File: config.mk
export PLATFORM = ihp-sg13g2
export DESIGN_NAME = enqueue_ctrl
export DESIGN_NICKNAME = d
export VERILOG_FILES = /design/src/rtl/enqueue_pkg.sv /design/src/rtl/enqueue_ctrl_tick_timer.sv /design/src/rtl/enqueue_ctrl.sv
export SDC_FILE = /design/constraint.sdc
export NUM_CORES = 1
export LEC_CHECK = 0
export BUFFER_PORTS_ARGS = -buffer_cell sg13g2_buf_4
export CAP_MARGIN = 40
export CELL_PAD_IN_SITES_DETAIL_PLACEMENT = 0
export CELL_PAD_IN_SITES_GLOBAL_PLACEMENT = 1
export CORE_MARGIN = 25
export CORE_UTILIZATION = 45
export CTS_CLUSTER_DIAMETER = 40
export DETAILED_ROUTE_END_ITERATION = 8
export PLACE_DENSITY_LB_ADDON = 0.1
export SETUP_SLACK_MARGIN = 0.4
export SKIP_LAST_GASP = 1
export SYNTH_ARGS = -nofsm -noshare
export SYNTH_HDL_FRONTEND = slang
export SYNTH_HIERARCHICAL = 1
export SYNTH_SLANG_ARGS = --single-unit
File: constraint.sdc
create_clock -name clock -period 2.8 [get_ports clock]
set_clock_uncertainty 0.05 [all_clocks]
set_input_delay 0.14 -clock clock [delete_from_list [all_inputs] [get_ports clock]]
set_output_delay 0.14 -clock clock [all_outputs]
set_load 0.03 [all_outputs]
File: src/rtl/enqueue_pkg.sv
// Shared types and default sizing for the deserializer-to-queue enqueue controller.
package enqueue_pkg;

    localparam int unsigned DataWDef         = 8;
    localparam int unsigned LenWDef          = 4;
    localparam int unsigned DepthDef         = 8;
    localparam int unsigned FullWaitTicksDef = 16;
    localparam int unsigned ConfirmTicksDef  = 2;
    localparam int unsigned CntWDef          = 8;

    typedef enum logic [2:0] {
        IDLE,
        WAIT_SLOT,
        ENQ,
        CONFIRM,
        DROP,
        ACK
    } state_t;

endpackage

File: src/rtl/enqueue_ctrl_tick_timer.sv
// Tick-gated up-counter with synchronous clear; hit_o flags the tick that reaches limit_i.
module tick_timer #(
    parameter int unsigned W = 5
) (
    input  logic         clk_i,
    input  logic         rst_ni,
    input  logic         clr_i,
    input  logic         en_i,
    input  logic         tick_i,
    input  logic [W-1:0] limit_i,
    output logic         hit_o
);

    logic [W-1:0] count_q, count_d;

    always_comb begin
        count_d = count_q;
        if (clr_i) begin
            count_d = '0;
        end else if (en_i && tick_i) begin
            count_d = count_q + 1'b1;
        end
    end

    always_ff @(posedge clk_i) begin
        if (!rst_ni) begin
            count_q <= '0;
        end else begin
            count_q <= count_d;
        end
    end

    assign hit_o = en_i && tick_i && ((count_q + 1'b1) == limit_i);

endmodule

File: src/rtl/enqueue_ctrl.sv
// Moves one deserializer word into a tick-paced queue, confirms it via the queue length,
// drops and counts words that cannot be placed, and closes a 4-phase ack handshake.
module enqueue_ctrl
    import enqueue_pkg::*;
#(
    parameter int unsigned DATA_W          = DataWDef,
    parameter int unsigned LEN_W           = LenWDef,
    parameter int unsigned DEPTH           = DepthDef,
    parameter int unsigned FULL_WAIT_TICKS = FullWaitTicksDef,
    parameter int unsigned CONFIRM_TICKS   = ConfirmTicksDef,
    parameter int unsigned CNT_W           = CntWDef
) (
    input  logic              clock,
    input  logic              reset,
    input  logic              tick_in,
    input  logic              des_ready_in,
    input  logic [DATA_W-1:0] des_data_in,
    input  logic [LEN_W-1:0]  len_in,
    input  logic              deq_in,
    output logic              enq_out,
    output logic [DATA_W-1:0] enq_data_out,
    output logic              ack_out,
    output logic              busy_out,
    output logic              drop_out,
    output logic [CNT_W-1:0]  drop_cnt_out
);

    localparam int unsigned MaxTicks = (FULL_WAIT_TICKS > CONFIRM_TICKS) ?
                                       FULL_WAIT_TICKS : CONFIRM_TICKS;
    localparam int unsigned TmrW     = $clog2(MaxTicks + 1);
    localparam logic [LEN_W:0] DepthX = (LEN_W + 1)'(DEPTH);

    state_t              state_q;
    logic                enq_q, ack_q, busy_q, drop_q, deq_seen_q;
    logic [DATA_W-1:0]   data_q;
    logic [CNT_W-1:0]    drop_cnt_q;
    logic [LEN_W-1:0]    len_snap_q;

    logic                has_room, len_match, tmr_clr, tmr_en, tmr_hit;
    logic [LEN_W:0]      exp_len;
    logic [TmrW-1:0]     tmr_limit;

    assign has_room = {1'b0, len_in} < DepthX;

    // One extra bit so DEPTH-1 + 1 does not wrap before the compare.
    assign exp_len   = {1'b0, len_snap_q} + (LEN_W + 1)'(1)
                     - {{LEN_W{1'b0}}, (deq_seen_q && (len_snap_q != '0))};
    assign len_match = ({1'b0, len_in} == exp_len);

    always_comb begin
        tmr_clr = 1'b0;
        tmr_en  = 1'b0;
        unique case (state_q)
            IDLE:      tmr_clr = 1'b1;
            WAIT_SLOT: tmr_en  = des_ready_in && !has_room;
            ENQ:       tmr_clr = 1'b1;
            CONFIRM:   tmr_en  = !len_match;
            default:   ;
        endcase
    end

    assign tmr_limit = (state_q == WAIT_SLOT) ? TmrW'(FULL_WAIT_TICKS) : TmrW'(CONFIRM_TICKS);

    tick_timer #(
        .W (TmrW)
    ) u_timer (
        .clk_i   (clock),
        .rst_ni  (reset),
        .clr_i   (tmr_clr),
        .en_i    (tmr_en),
        .tick_i  (tick_in),
        .limit_i (tmr_limit),
        .hit_o   (tmr_hit)
    );

    always_ff @(posedge clock) begin
        if (!reset) begin
            state_q    <= IDLE;
            enq_q      <= 1'b0;
            ack_q      <= 1'b0;
            busy_q     <= 1'b0;
            drop_q     <= 1'b0;
            deq_seen_q <= 1'b0;
            data_q     <= '0;
            drop_cnt_q <= '0;
            len_snap_q <= '0;
        end else begin
            drop_q <= 1'b0;
            unique case (state_q)
                IDLE: begin
                    if (des_ready_in) begin
                        data_q  <= des_data_in;
                        busy_q  <= 1'b1;
                        state_q <= WAIT_SLOT;
                    end
                end
                WAIT_SLOT: begin
                    if (!des_ready_in) begin
                        busy_q  <= 1'b0;
                        state_q <= IDLE;
                    end else if (tick_in) begin
                        if (has_room) begin
                            enq_q   <= 1'b1;
                            state_q <= ENQ;
                        end else if (tmr_hit) begin
                            drop_q  <= 1'b1;
                            state_q <= DROP;
                            if (drop_cnt_q != '1) drop_cnt_q <= drop_cnt_q + 1'b1;
                        end
                    end
                end
                ENQ: begin
                    if (tick_in) begin
                        len_snap_q <= len_in;
                        deq_seen_q <= deq_in;
                        enq_q      <= 1'b0;
                        state_q    <= CONFIRM;
                    end
                end
                CONFIRM: begin
                    if (tick_in) begin
                        if (len_match) begin
                            ack_q   <= 1'b1;
                            state_q <= ACK;
                        end else if (tmr_hit) begin
                            drop_q  <= 1'b1;
                            state_q <= DROP;
                            if (drop_cnt_q != '1) drop_cnt_q <= drop_cnt_q + 1'b1;
                        end
                    end
                end
                DROP: begin
                    ack_q   <= 1'b1;
                    state_q <= ACK;
                end
                ACK: begin
                    if (!des_ready_in) begin
                        ack_q   <= 1'b0;
                        busy_q  <= 1'b0;
                        state_q <= IDLE;
                    end
                end
                default: begin
                    enq_q   <= 1'b0;
                    ack_q   <= 1'b0;
                    busy_q  <= 1'b0;
                    state_q <= IDLE;
                end
            endcase
        end
    end

    assign enq_out      = enq_q;
    assign enq_data_out = data_q;
    assign ack_out      = ack_q;
    assign busy_out     = busy_q;
    assign drop_out     = drop_q;
    assign drop_cnt_out = drop_cnt_q;

endmodule

# ---- Yosys cells after proc, flatten, opt, wreduce, memory -nomap -nowiden
# Index checks and enable logic that the tools add are counted.
# W data, S select, Z words.
dict set report totals {
  mem_count 0
  mem_bits_rw 0
  output_inout_bits 20
  rom_bits 0
  latchBits 0
  ff_bits 33
  in_bits 17
}
dict set report classes {
  div_mod_pow 0
  n_mul 0
  eq_ne 20
  mux 39
  magnitude_cmp 1
  shifts 0
  bitwise_logic 4
  n_addsub 4
  reduce_logical 22
}
# cell n
set ops {}
lappend ops {{$mux W8} 7}
lappend ops {{$mux W3} 9}
lappend ops {{$ne A2 B2 Y1 const B} 11}
lappend ops {{$pmux W3 S6} 1}
lappend ops {{$pmux W8 S2} 1}
lappend ops {{$mux W1} 15}
lappend ops {{$reduce_and A5 Y1} 2}
lappend ops {{$add A8 B1 Y8 const B} 1}
lappend ops {{$ne A8 B8 Y1 const B} 1}
lappend ops {{$eq A3 B2 Y1 const B} 2}
lappend ops {{$eq A3 B3 Y1 const B} 2}
lappend ops {{$pmux W1 S3} 2}
lappend ops {{$reduce_and A6 Y1} 1}
lappend ops {{$reduce_or A2 Y1} 3}
lappend ops {{$reduce_or A3 Y1} 2}
lappend ops {{$add A4 B1 Y5 const B} 1}
lappend ops {{$add A5 B1 Y5 const B} 1}
lappend ops {{$eq A4 B5 Y1} 1}
lappend ops {{$eq A5 B5 Y1} 1}
lappend ops {{$mux W5} 1}
lappend ops {{$sub A5 B1 Y5} 1}
lappend ops {{$logic_and A1 B1 Y1} 4}
lappend ops {{$lt A4 B4 Y1 const B} 1}
lappend ops {{$not A1 Y1} 4}
lappend ops {{12 further kinds} 15}

# ---- Longest topological paths before layout
# Gate-level depths: netlist of the first run.
dict set report logic_depth {
  depth_word 13
  ltp_mapped 14
}

# ---- By module
# The synthesis of the first run kept the hierarchy.
# mod seq_area_each_um2 area_per_inst_um2 n_inst cells_each
set by_module_without_submodules {}
lappend by_module_without_submodules {enqueue_ctrl 1371.7 3109.7 1 201}
lappend by_module_without_submodules {tick_timer 244.9 604.2 1 39}

# ---- Worst setup path after synthesis of the first run
# No wires, ideal clock.
dict set report synth_timing {
  path_kind {register to register}
  startpoint {register len_snap_q[2]}
  endpoint {register drop_cnt_q[5], in the netlist drop_cnt_out[5]}
  setup_ns 0.122
  setup_slack_ns 0.852
  path_stages_with_launch 15
  period_less_slack_ns 1.948
  t_arrival_ns 1.777
  path_cell_list {dfrbpq_1 xnor2_1 mux2_1 o21ai_1 nand3_1 nand2b_1 nand2_1 nand2_1 nand2b_1 a221oi_1 nand4_1 buf_1 nand2b_1 nor3_1 mux2_1}
}
dict set report synth_via {
  elab_chain_len 13
}
# element line
set synth_rtl {}
lappend synth_rtl {{from (decl)} enqueue_ctrl.sv:37} ;# logic [LEN_W-1:0] len_snap_q;
lappend synth_rtl {{from (signal assigned)} enqueue_ctrl.sv:114} ;# len_snap_q <= len_in;
lappend synth_rtl {{parallel branches: the longest is 2 deep, another holds $add A4 B1 Y5} --}
lappend synth_rtl {{$sub A5 B1 Y5 (*)} enqueue_ctrl.sv:47} ;# - {{LEN_W{1'b0}}, (deq_seen_q && (len_snap_q != '0))};
lappend synth_rtl {{$eq A4 B5 Y1 (*)} enqueue_ctrl.sv:48} ;# assign len_match = ({1'b0, len_in} == exp_len);
lappend synth_rtl {{$logic_not A1 Y1 (*)} enqueue_ctrl.sv:57} ;# CONFIRM: tmr_en = !len_match;
lappend synth_rtl {{$pmux W1 S2 (*)} enqueue_ctrl.sv:53} ;# unique case (state_q)
lappend synth_rtl {{net tmr_en} enqueue_ctrl.sv:39} ;# logic has_room, len_match, tmr_clr, tmr_en, tmr_hit;
lappend synth_rtl {{$logic_and A1 B1 Y1 (*) (2 in series)} enqueue_ctrl_tick_timer.sv:33} ;# assign hit_o = en_i && tick_i && ((count_q + 1'b1) == limit_i);
lappend synth_rtl {{net tmr_hit} enqueue_ctrl.sv:39}
lappend synth_rtl {{$mux W8 (*)} --}
lappend synth_rtl {{$mux W8 (3 in series)} --}
lappend synth_rtl {{$pmux W8 S2 (*)} --}
lappend synth_rtl {{to (signal assigned)} enqueue_ctrl.sv:108} ;# if (drop_cnt_q != '1) drop_cnt_q <= drop_cnt_q + 1'b1;
lappend synth_rtl {{to (signal assigned)} enqueue_ctrl.sv:128} ;# if (drop_cnt_q != '1) drop_cnt_q <= drop_cnt_q + 1'b1;
lappend synth_rtl {{to (decl)} enqueue_ctrl.sv:36} ;# logic [CNT_W-1:0] drop_cnt_q;
# Mark *: on every way through the listed nets, which the timed path passes. The select of a mux whose other input is x is not followed.
# A chain may end at the register's enable or synchronous reset.

# ---- Worst setup path in the final report of the first run
dict set report layout_timing {
  startpoint {register len_snap_q[1]}
  endpoint {register drop_cnt_q[5], in the netlist drop_cnt_out[5]}
}
# Same word-level chain as after synthesis.

==> results of run 1 <==
## routing by layer
| layer | track usage, % | wire [µm] | vias up |
|---|---|---|---|
| Metal5 | 0 | 23 | - |
| Metal4 | 0 | 78 | 3 |
| Metal3 | 8.20 | 3150 | 27 |
| Metal2 | 11.6 | 3340 | 788 |
| Metal1 | - | - | 991 |
## critical path, cell delays in order (launching register included)
cell,delay (ns)
dfrbpq_1,0.18
buf_1,0.13
nor3_1,0.14
o21ai_1,0.09
xor2_1,0.12
nand3_1,0.11
nand2b_1,0.07
nand2_1,0.06
nand2_2,0.10
nand2b_1,0.10
a221oi_1,0.19
nand4_1,0.17
buf_4,0.13
nand2b_1,0.08
nor3_1,0.11
mux2_1,0.18
## cell type report
| class | instances | area, µm² | share of cell area (%) |
|---|---|---|---|
| multi-input cells | 187 | 1950 | 41.4 |
| flip-flops and latches | 33 | 1620 | 34.2 |
| repair buffers | 53 | 653 | 13.8 |
| tie cells | 39 | 283 | 5.99 |
| clock buffers | 9 | 131 | 2.76 |
| inverters | 9 | 49.0 | 1.04 |
| clock inverters | 7 | 38.1 | 0.806 |
## worst paths after layout
kind | start | slack [ns] | to
max reg2reg | len_snap_q[1] | 0.66 | drop_cnt_out[5]
min | deq_in | 0.03 | deq_seen_q
min reg2reg | drop_cnt_out[7] | 0.27 | drop_cnt_out[7]
max | len_snap_q[1] | 0.66 | drop_cnt_out[5]
## report_power, final
part / internal (mW) / switching, mW / total, mW
clock: 0.125 / 0.120 / 0.245
sequential: 0.715 / 0.0271 / 0.742
combinational: 0.168 / 0.208 / 0.376
total: 1.01 / 0.355 / 1.36
## synthesized netlist by cell type, drive strengths merged
cell type  instances
a21o               3
a21oi             14
a221oi             3
a22oi              4
and2              15
and3               4
and4               1
buf                8
dfrbpq            33
inv                9
mux2              15
nand2             25
nand2b            14
nand3             11
nand3b             1
nand4              3
nor2              26
nor2b              4
nor3               9
nor4               4
o21ai             11
or2                6
or4                1
tiehi              2
tielo              1
xnor2              8
xor2               5
## sequential cells by signal, summed over array words and instances, names as in the netlist
register	cells
u_timer/count_q	5
busy_out	1
state_q	3
drop_out	1
len_snap_q	4
enq_data_out	8
enq_out	1
deq_seen_q	1
ack_out	1
drop_cnt_out	8
## repair_timing
item / 4_1_cts / 5_1_grt
gates resized for setup: 0 / 3
hold buffers: 0 / 0
setup buffers: 0 / 5
setup endpoints to repair: 0 / 8
## layout by cell type (no fill, tap or decap), types with 8 or more instances in the layout
cell type   n
a21oi_1    14
and2_1     15
buf_1      16
buf_4      46
dfrbpq_1   33
inv_1      16
mux2_1     15
nand2_1    23
nand2b_1   13
nand3_1    11
nor2_1     25
nor3_1      8
o21ai_1    11
tiehi      33
xnor2_1     8
## logic make-up (layout without fill, tap and decap cells)
kind of cell | count (synthesis) | after routing | share of synthesized area, %
simple gates | 124 | 124 | 30.6
compound gates | 35 | 35 | 9.47
flops | 33 | 33 | 43.5
buf+inv | 17 | 78 | 3.37
mux | 15 | 15 | 7.33
xor+xnor | 13 | 13 | 5.08
other cells | 3 | 39 | 0.586
## metrics by stage
stage | setup slack, ns | power [mW] | instances | hold WS [ns]
4_1_cts | 0.502 | 1.37 | 332 | 0.0303
3_5_place_dp | 0.529 | 1.12 | 316 | 0.261
6_report | 0.659 | 1.36 | 337 | 0.0327
3_3_place_gp | 0.600 | 1.12 | 316 | 0.252
2_1_floorplan | 0.852 | 1.01 | 276 | 0.196
5_1_grt | 0.387 | 1.44 | 337 | 0.0192
==> flow_summary_export.csv, run 1 <==
group,metric,value,unit
final_layout,n_antenna_cell,0,
placed_design,dpl_cell_area,0.00451,mm²
synth,netlist_instances,240,
floorplan,dieArea,0.0198,mm²
clock_tree,cts.sinks,33,
placed_design,portBuffers,36,
route,dr.pass1.iters,4,
timing,finalHoldViolations,0,
min_path,hold_path_class,"input port to flop",
clock_tree,clock_latency,0.23,ns
clock_tree,clkTransAtPathRegs,0.04,ns
final_layout,layout.nets,349,
timing,setup_viol,0,
worst_setup_path,ff2ff_path_depth,15,
timing,grt_setup_unrepaired,"no",
synth,yosysWarningCount,4,
worst_setup_path,startpoint_type,"flop",
global_route,first_global_vias,1894,
route,routed_wl,6.59,mm
clock_tree,cts_max_level,3,
final_layout,layout-drive-gt1-share,16.3,%
global_route,grt_max_degree,9,
outcome,status,"finished, final reports clean",
timing,slew_violations,0,
worst_setup_path,cp.required,2.86,ns
clock_tree,cts_tree,"done",
route,drt_iter0_drc,91,
final_layout,final_util,60.2,%
timing,setup-tns-final,0,ns
synth,netlist.top_cell.by_area,"dfrbpq_1",
clock_tree,cts_made_buffers,9,
timing,slew_headroom,89.2,%
floorplan,rows,23,
clock_tree,clk_path_buf_depth,2,
timing,fin_crit_sh,76.5,%
min_path,holdPathStages,3,
floorplan,core,0.00785,mm²
floorplan,ios,37,
final_layout,syn_to_final_growth,27.2,%
pwr,p_leak,217,nW
worst_setup_path,worstPathArrival,2.20,ns
route,antenna_left,0,
synth,synth-seq-cells,33,
timing,drv_fanout,0,
run,maxCapViolCount,0,
route,drc_errors,0,
placed_design,hpwl,5.16,mm
worst_setup_path,worstPathMaxFanout,8,
global_route,overflow,0,
synth,yosysSeqAreaShare,43.5,%
floorplan,die_x,141,µm
timing,fmax,467,MHz
global_route,grt.total_usage,4.85,%
route,wl_per_cell,19.6,µm
route,vias,1809,
route,avgViaCountPerCell,5.37,
placed_design,gp_congestion,0.509,
synth,syn_area_per_cell,15.5,µm²
global_route,antenna_found_initial,0,
synth,post-synth-top-area-fraction,43.5,%
worst_setup_path,endpoint_kind,"flop",
synth,netlist_area,0.00371,mm²
timing,finalCriticalPeriod,2.14,ns
floorplan,tap_cells,0,
pwr,powerDensity,289,mW/mm²
final_layout,final_cell_area,0.00472,mm²
timing,worst_pin_slew,0.271,ns
synth,synth_cell_types,33,
worst_setup_path,critPathKind,"flop to flop",
floorplan,die_y,141,µm
final_layout,nFillCells,441,
floorplan,start_util,47.3,%
synth,ys_top_cells_by_area,"dfrbpq_1 44%, mux2_1 7.3%, nor2_1 4.9%",
pwr,irDropWorstVdd,1920,µV
global_route,grt_pass1_wl,10.8,mm
clock_tree,clockRootBuffer,"buf_4",
Note: power is estimated with default switching activity, not from simulation.
==> run 2, diff against run 1 <==
- CORE_UTILIZATION: 45 -> 40
- clock period: 2.8 -> 1.8 ns (I/O delays scaled with it)
==> run 2 against run 1 <==
The run now ends with setup timing unresolved. Count of clock-buffer cells in the layout unchanged. Cell count up 11%. Utilization down 3.4 points. Power up 62%. Critical path type unchanged. Critical endpoint is now u_timer/count_q[1].
==> flow_summary_export.csv, run 2 (synthesis results as in run 1) <==
group,metric,value,unit
outcome,status,"complete, but fails checks",
outcome,violations,"setup timing",
route,antenna_left,0,
clock_tree,clock_latency,0.23,ns
final_layout,seq_area,0.00162,mm²
worst_setup_path,startpoint_type,"flop",
final_layout,layout-drive-gt1-share,18.8,%
route,routed_wl,7.37,mm
clock_tree,clockRootBuffer,"buf_4",
clock_tree,cts_made_buffers,9,
placed_design,gp_congestion,0.503,
global_route,grt_pass1_wl,11.7,mm
run,maxCapViolCount,0,
worst_setup_path,critPathKind,"flop to flop",
placed_design,hpwl,5.40,mm
timing,slew_violations,0,
timing,setup_viol,4,
final_layout,syn_to_final_growth,38.2,%
timing,fin_ws,-0.0355,ns
worst_setup_path,path_buf_inv,9,
floorplan,die_y,146,µm
floorplan,rows,25,
final_layout,layout_commonest_cell,"buf_4",
clock_tree,cts.sinks,33,
worst_setup_path,worstPathMaxFanout,4,
placed_design,portBuffers,36,
route,vias,1919,
placed_design,dpl_cell_area,0.00459,mm²
timing,finalHoldViolations,0,
final_layout,mostFrequentLayoutCells,"46 x buf_4, 40 x buf_1, 33 x tiehi, 30 x dfrbpq_1, 24 x nor2_1",
clock_tree,clk_path_buf_depth,2,
clock_tree,cts_max_level,3,
floorplan,core,0.00903,mm²
timing,grt_setup_unrepaired,"yes",
route,drc_errors,0,
clock_tree,clkTransAtPathRegs,0.04,ns
worst_setup_path,cp.required,1.86,ns
worst_setup_path,slowest_delay,0.20,ns
clock_tree,cts_tree,"done",
placed_design,dpl.cell_count,325,
global_route,grt_max_degree,9,
timing,slew_headroom,89.0,%
final_layout,n_antenna_cell,0,
final_layout,layout.nets,385,
worst_setup_path,endpoint_kind,"flop",
floorplan,die_x,146,µm
final_layout,final_cell_area,0.00513,mm²
floorplan,start_util,41.1,%
min_path,hold_path_class,"input port to flop",
worst_setup_path,worstPathArrival,1.90,ns
final_layout,multi_input_area,0.00199,mm²
worst_setup_path,slowest_stage,"dfrbpq_2",
worst_setup_path,crit_top_cell,"buf_1",
floorplan,tap_cells,0,
timing,worst_hold_slack,0.0743,ns
timing,finalCriticalPeriod,1.84,ns
timing,fmax,545,MHz
pwr,powerDensity,430,mW/mm²
timing,worst_pin_slew,0.276,ns
global_route,first_global_vias,1986,
floorplan,dieArea,0.0214,mm²
placed_design,place_ws,-0.0196,ns
route,dr.pass1.iters,5,
global_route,grt.total_usage,4.83,%
worst_setup_path,r2r_setup_slack,-0.04,ns
final_layout,nFillCells,525,
route,drt_iter0_drc,124,
floorplan,ios,37,
route,wl_per_cell,19.8,µm
final_layout,final_cells,373,
global_route,antenna_found_initial,0,
route,avgViaCountPerCell,5.14,
worst_setup_path,critPathTopFamily,"buffers and inverters",
timing,drv_fanout,0,
timing,fin_crit_sh,102,%
final_layout,final_util,56.9,%
pwr,irDropWorstVdd,5730,µV
worst_setup_path,worstPathCellList,"xnor2_1, mux2_1, o21ai_1, nand3_1, nand2b_1, nand2_2, buf_1, buf_1, buf_1, buf_1, buf_1, buf_1, buf_1, buf_1, buf_1, nand3_1, xor2_1, nor2_1",
global_route,overflow,0,
pwr,p_leak,268,nW
==> run 2: area by class of cell <==
type / count / area share (%)
clock buffers: 9 / 2.55
clock inverters: 7 / 0.742
inverters: 9 / 0.954
multi-input cells: 187 / 38.7
flip-flops and latches: 33 / 31.6
tie cells: 39 / 5.51
repair buffers: 89 / 19.9
==> run 2: what timing repair did <==
action	in CTS	in global routing
hold buffers	5	1
pin swaps	4	7
setup buffers	22	4
endpoints found under the setup margin	15	18
hold endpoints to repair	6	1
resized for setup	2	13
==> run 2: metrics by stage <==
stage               setup TNS, ns  power [mW]
floorplan                  -0.140        1.58
CTS                       -0.0132        2.20
finish                    -0.0584        2.20
global placement                0        1.77
global route                -1.59        2.33
detailed placement        -0.0532        1.77
==> run 2: layer usage <==
metal | up-vias | GRT usage (%) | wire, µm
Metal4 | 0 | 0 | 126
Metal5 | - | 0 | 0
Metal3 | 22 | 7.24 | 3180
Metal1 | 1062 | - | -
Metal2 | 835 | 12.7 | 4070
==> run 2: power breakdown <==
group / switching [mW] / total, mW / internal, mW
logic: 0.350 / 0.669 / 0.319
clock network: 0.187 / 0.382 / 0.195
registers: 0.0401 / 1.15 / 1.11
total: 0.577 / 2.20 / 1.63
==> run 2: worst reg2reg max path, stage by stage, from the launching register on <==
cell and delay, ns:
dfrbpq_2 0.20, xnor2_1 0.12, mux2_1 0.18, o21ai_1 0.12, nand3_1 0.11, nand2b_1 0.08
nand2_2 0.07, buf_1 0.07, buf_1 0.06, buf_1 0.07, buf_1 0.06, buf_1 0.06
buf_1 0.07, buf_1 0.06, buf_1 0.06, buf_1 0.06, nand3_1 0.05, xor2_1 0.12
nor2_1 0.04
==> run 2: path summary, 6_finish.rpt <==
path,cells after the start,to,startpoint
min reg2reg,2,enq_out,enq_out
min,3,enq_data_out[0],des_data_in[0]
max reg2reg,18,u_timer/count_q[1],len_snap_q[2]
max,18,u_timer/count_q[1],len_snap_q[2]
==> run 3, diff against run 2 <==
- CORE_UTILIZATION: 40 -> 49
- CTS_BUF_LIST: unset -> sg13g2_buf_8
- clock period: 1.8 -> 2.37 ns (I/O delays scaled with it)
==> run 3 against run 2 <==
The run now ends clean. Cell count down 8.3%. Combinational power down 31%. Global-route usage up 0.20 points. Worst setup slack better by 0.53 ns. Utilization rose by 11 points. Via count down 5.0%. Fmax is 2.3% lower. Non-clock buffer count shrank 31. Hold slack worse by 0.0032 ns. Largest cell class unchanged. Largest power group unchanged. Highest routed layer unchanged.
==> flow_summary_export.csv, run 3 (synthesis results as in run 1) <==
group,metric,value,unit
outcome,status,"finished, final reports clean",
worst_setup_path,startpoint_type,"flop",
pwr,powerDensity,368,mW/mm²
worst_setup_path,critPathLaunch,"len_snap_q[2]",
min_path,holdPathStages,3,
placed_design,portBuffers,36,
final_layout,layout_commonest_cell,"buf_4",
clock_tree,clock_latency,0.17,ns
clock_tree,cts.sinks,33,
route,wl_per_cell,19.7,µm
worst_setup_path,critPathKind,"flop to flop",
route,antenna_left,0,
timing,fin_ws,0.491,ns
clock_tree,clk_path_buf_depth,2,
route,routed_wl,6.75,mm
timing,setup-tns-final,0,ns
worst_setup_path,r2r_setup_slack,0.49,ns
timing,grt_setup_unrepaired,"yes",
worst_setup_path,worstReg2RegEnd,"drop_cnt_out[6]",
timing,worst_hold_slack,0.0710,ns
clock_tree,cts_tree,"done",
worst_setup_path,ff2ff_path_depth,14,
route,drt_iter0_drc,105,
global_route,overflow,0,
min_path,hold_path_class,"input port to flop",
route,drc_errors,0,
floorplan,tap_cells,0,
clock_tree,clkTransAtPathRegs,0.03,ns
min_path,whs_endpoint,"deq_seen_q",
timing,fmax,532,MHz
final_layout,syn_to_final_growth,31.5,%
worst_setup_path,worstPathArrival,1.88,ns
global_route,antenna_found_initial,0,
worst_setup_path,r2r_start,"len_snap_q[2]",
final_layout,layout.nets,354,
pwr,p_leak,170,nW
min_path,min_from,"deq_in",
global_route,grt_pass1_wl,11.1,mm
clock_tree,cts_made_buffers,9,
timing,fin_crit_sh,79.3,%
floorplan,die_y,137,µm
timing,slew_violations,0,
timing,worst_pin_slew,0.230,ns
worst_setup_path,cp.required,2.37,ns
clock_tree,cts_max_level,3,
pwr,irDropWorstVdd,3100,µV
worst_setup_path,endpoint_kind,"flop",
timing,finalHoldViolations,0,
floorplan,die_x,137,µm
placed_design,hpwl,5.16,mm
final_layout,final_cells,342,
floorplan,start_util,51.7,%
clock_tree,clockRootBuffer,"buf_8",
worst_setup_path,worstPathMaxFanout,8,
final_layout,nFillCells,376,
floorplan,ios,37,
final_layout,multi_input_area,0.00197,mm²
final_layout,mostFrequentLayoutCells,"37 x buf_4, 33 x tiehi, 30 x dfrbpq_1, 25 x nor2_1, 22 x nand2_1",
route,vias,1824,
global_route,grt.total_usage,5.03,%
placed_design,place_ws,0.169,ns
route,dr.pass1.iters,4,
placed_design,gp_congestion,0.487,
timing,setup_viol,0,
global_route,first_global_vias,1870,
final_layout,n_antenna_cell,0,
floorplan,core,0.00719,mm²
final_layout,layout-drive-gt1-share,18.1,%
timing,finalCriticalPeriod,1.88,ns
global_route,grt_max_degree,9,
floorplan,rows,22,
timing,drv_fanout,0,
timing,slew_headroom,90.8,%
placed_design,dpl.cell_count,319,
final_layout,seq_area,0.00162,mm²
run,maxCapViolCount,0,
route,avgViaCountPerCell,5.33,
floorplan,dieArea,0.0188,mm²
run 3: cell types whose count changed in the layout (fill, tap and decap cells not counted), sizes merged:
cell         before  now
buf              92   67
dlygate4sd3       6    0
run 3: routing by layer:
layer	track usage (%)	vias to the layer above	routed length, µm
Metal3	8.19	30	3080
Metal1	-	1005	-
Metal5	0	-	0
Metal4	0	0	123
Metal2	12.4	789	3550
run 3: area by class of cell:
cell class | instances | share of cell area (%)
sequential | 33 | 33.2
timing repair buffer | 58 | 14.5
clock inverter | 7 | 0.780
tie | 39 | 5.80
multi-input combinational | 187 | 40.4
inverter | 9 | 1.00
clock buffer | 9 | 4.35
run 3: worst max path at each step:
stage,endpoint,cells past startpoint
after CTS,drop_cnt_out[5],15
after global placement,drop_cnt_out[5],14
after floorplan,drop_cnt_out[5],14
final,drop_cnt_out[6],14
after global routing,drop_cnt_out[5],14
after detailed placement,drop_cnt_out[5],14
run 3: repair_timing:
item                                    4_1_cts  5_1_grt
setup buffers                                 2        5
pin swaps                                     1       10
hold buffers                                  0        0
resized for setup                             3        8
endpoints found under the setup margin        9        9
run 3: stage by stage:
step	cell area [µm²]	power, mW	util, %
final	4880	1.80	68.0
after global routing	4880	1.89	68.0
after CTS	4810	1.80	66.9
after detailed placement	4530	1.33	63.1
after global placement	4530	1.33	63.1
after floorplan	3980	1.20	-
run 3: critical path, stage by stage, from the launching register on:
cell and delay (ns):
dfrbpq_2 0.21, xnor2_1 0.13, mux2_1 0.15, o21ai_1 0.08, nand3_1 0.09, nand2b_1 0.08
nand2_2 0.05, nand2_2 0.05, nand2b_1 0.09, a221oi_1 0.15, nand4_1 0.15, buf_4 0.13
or2_1 0.11, or4_1 0.15, and3_1 0.08
run 3: report_power, final:
group	total, mW	internal (mW)	switching (mW)
registers	0.882	0.849	0.0328
clock network	0.451	0.287	0.164
logic	0.464	0.211	0.253
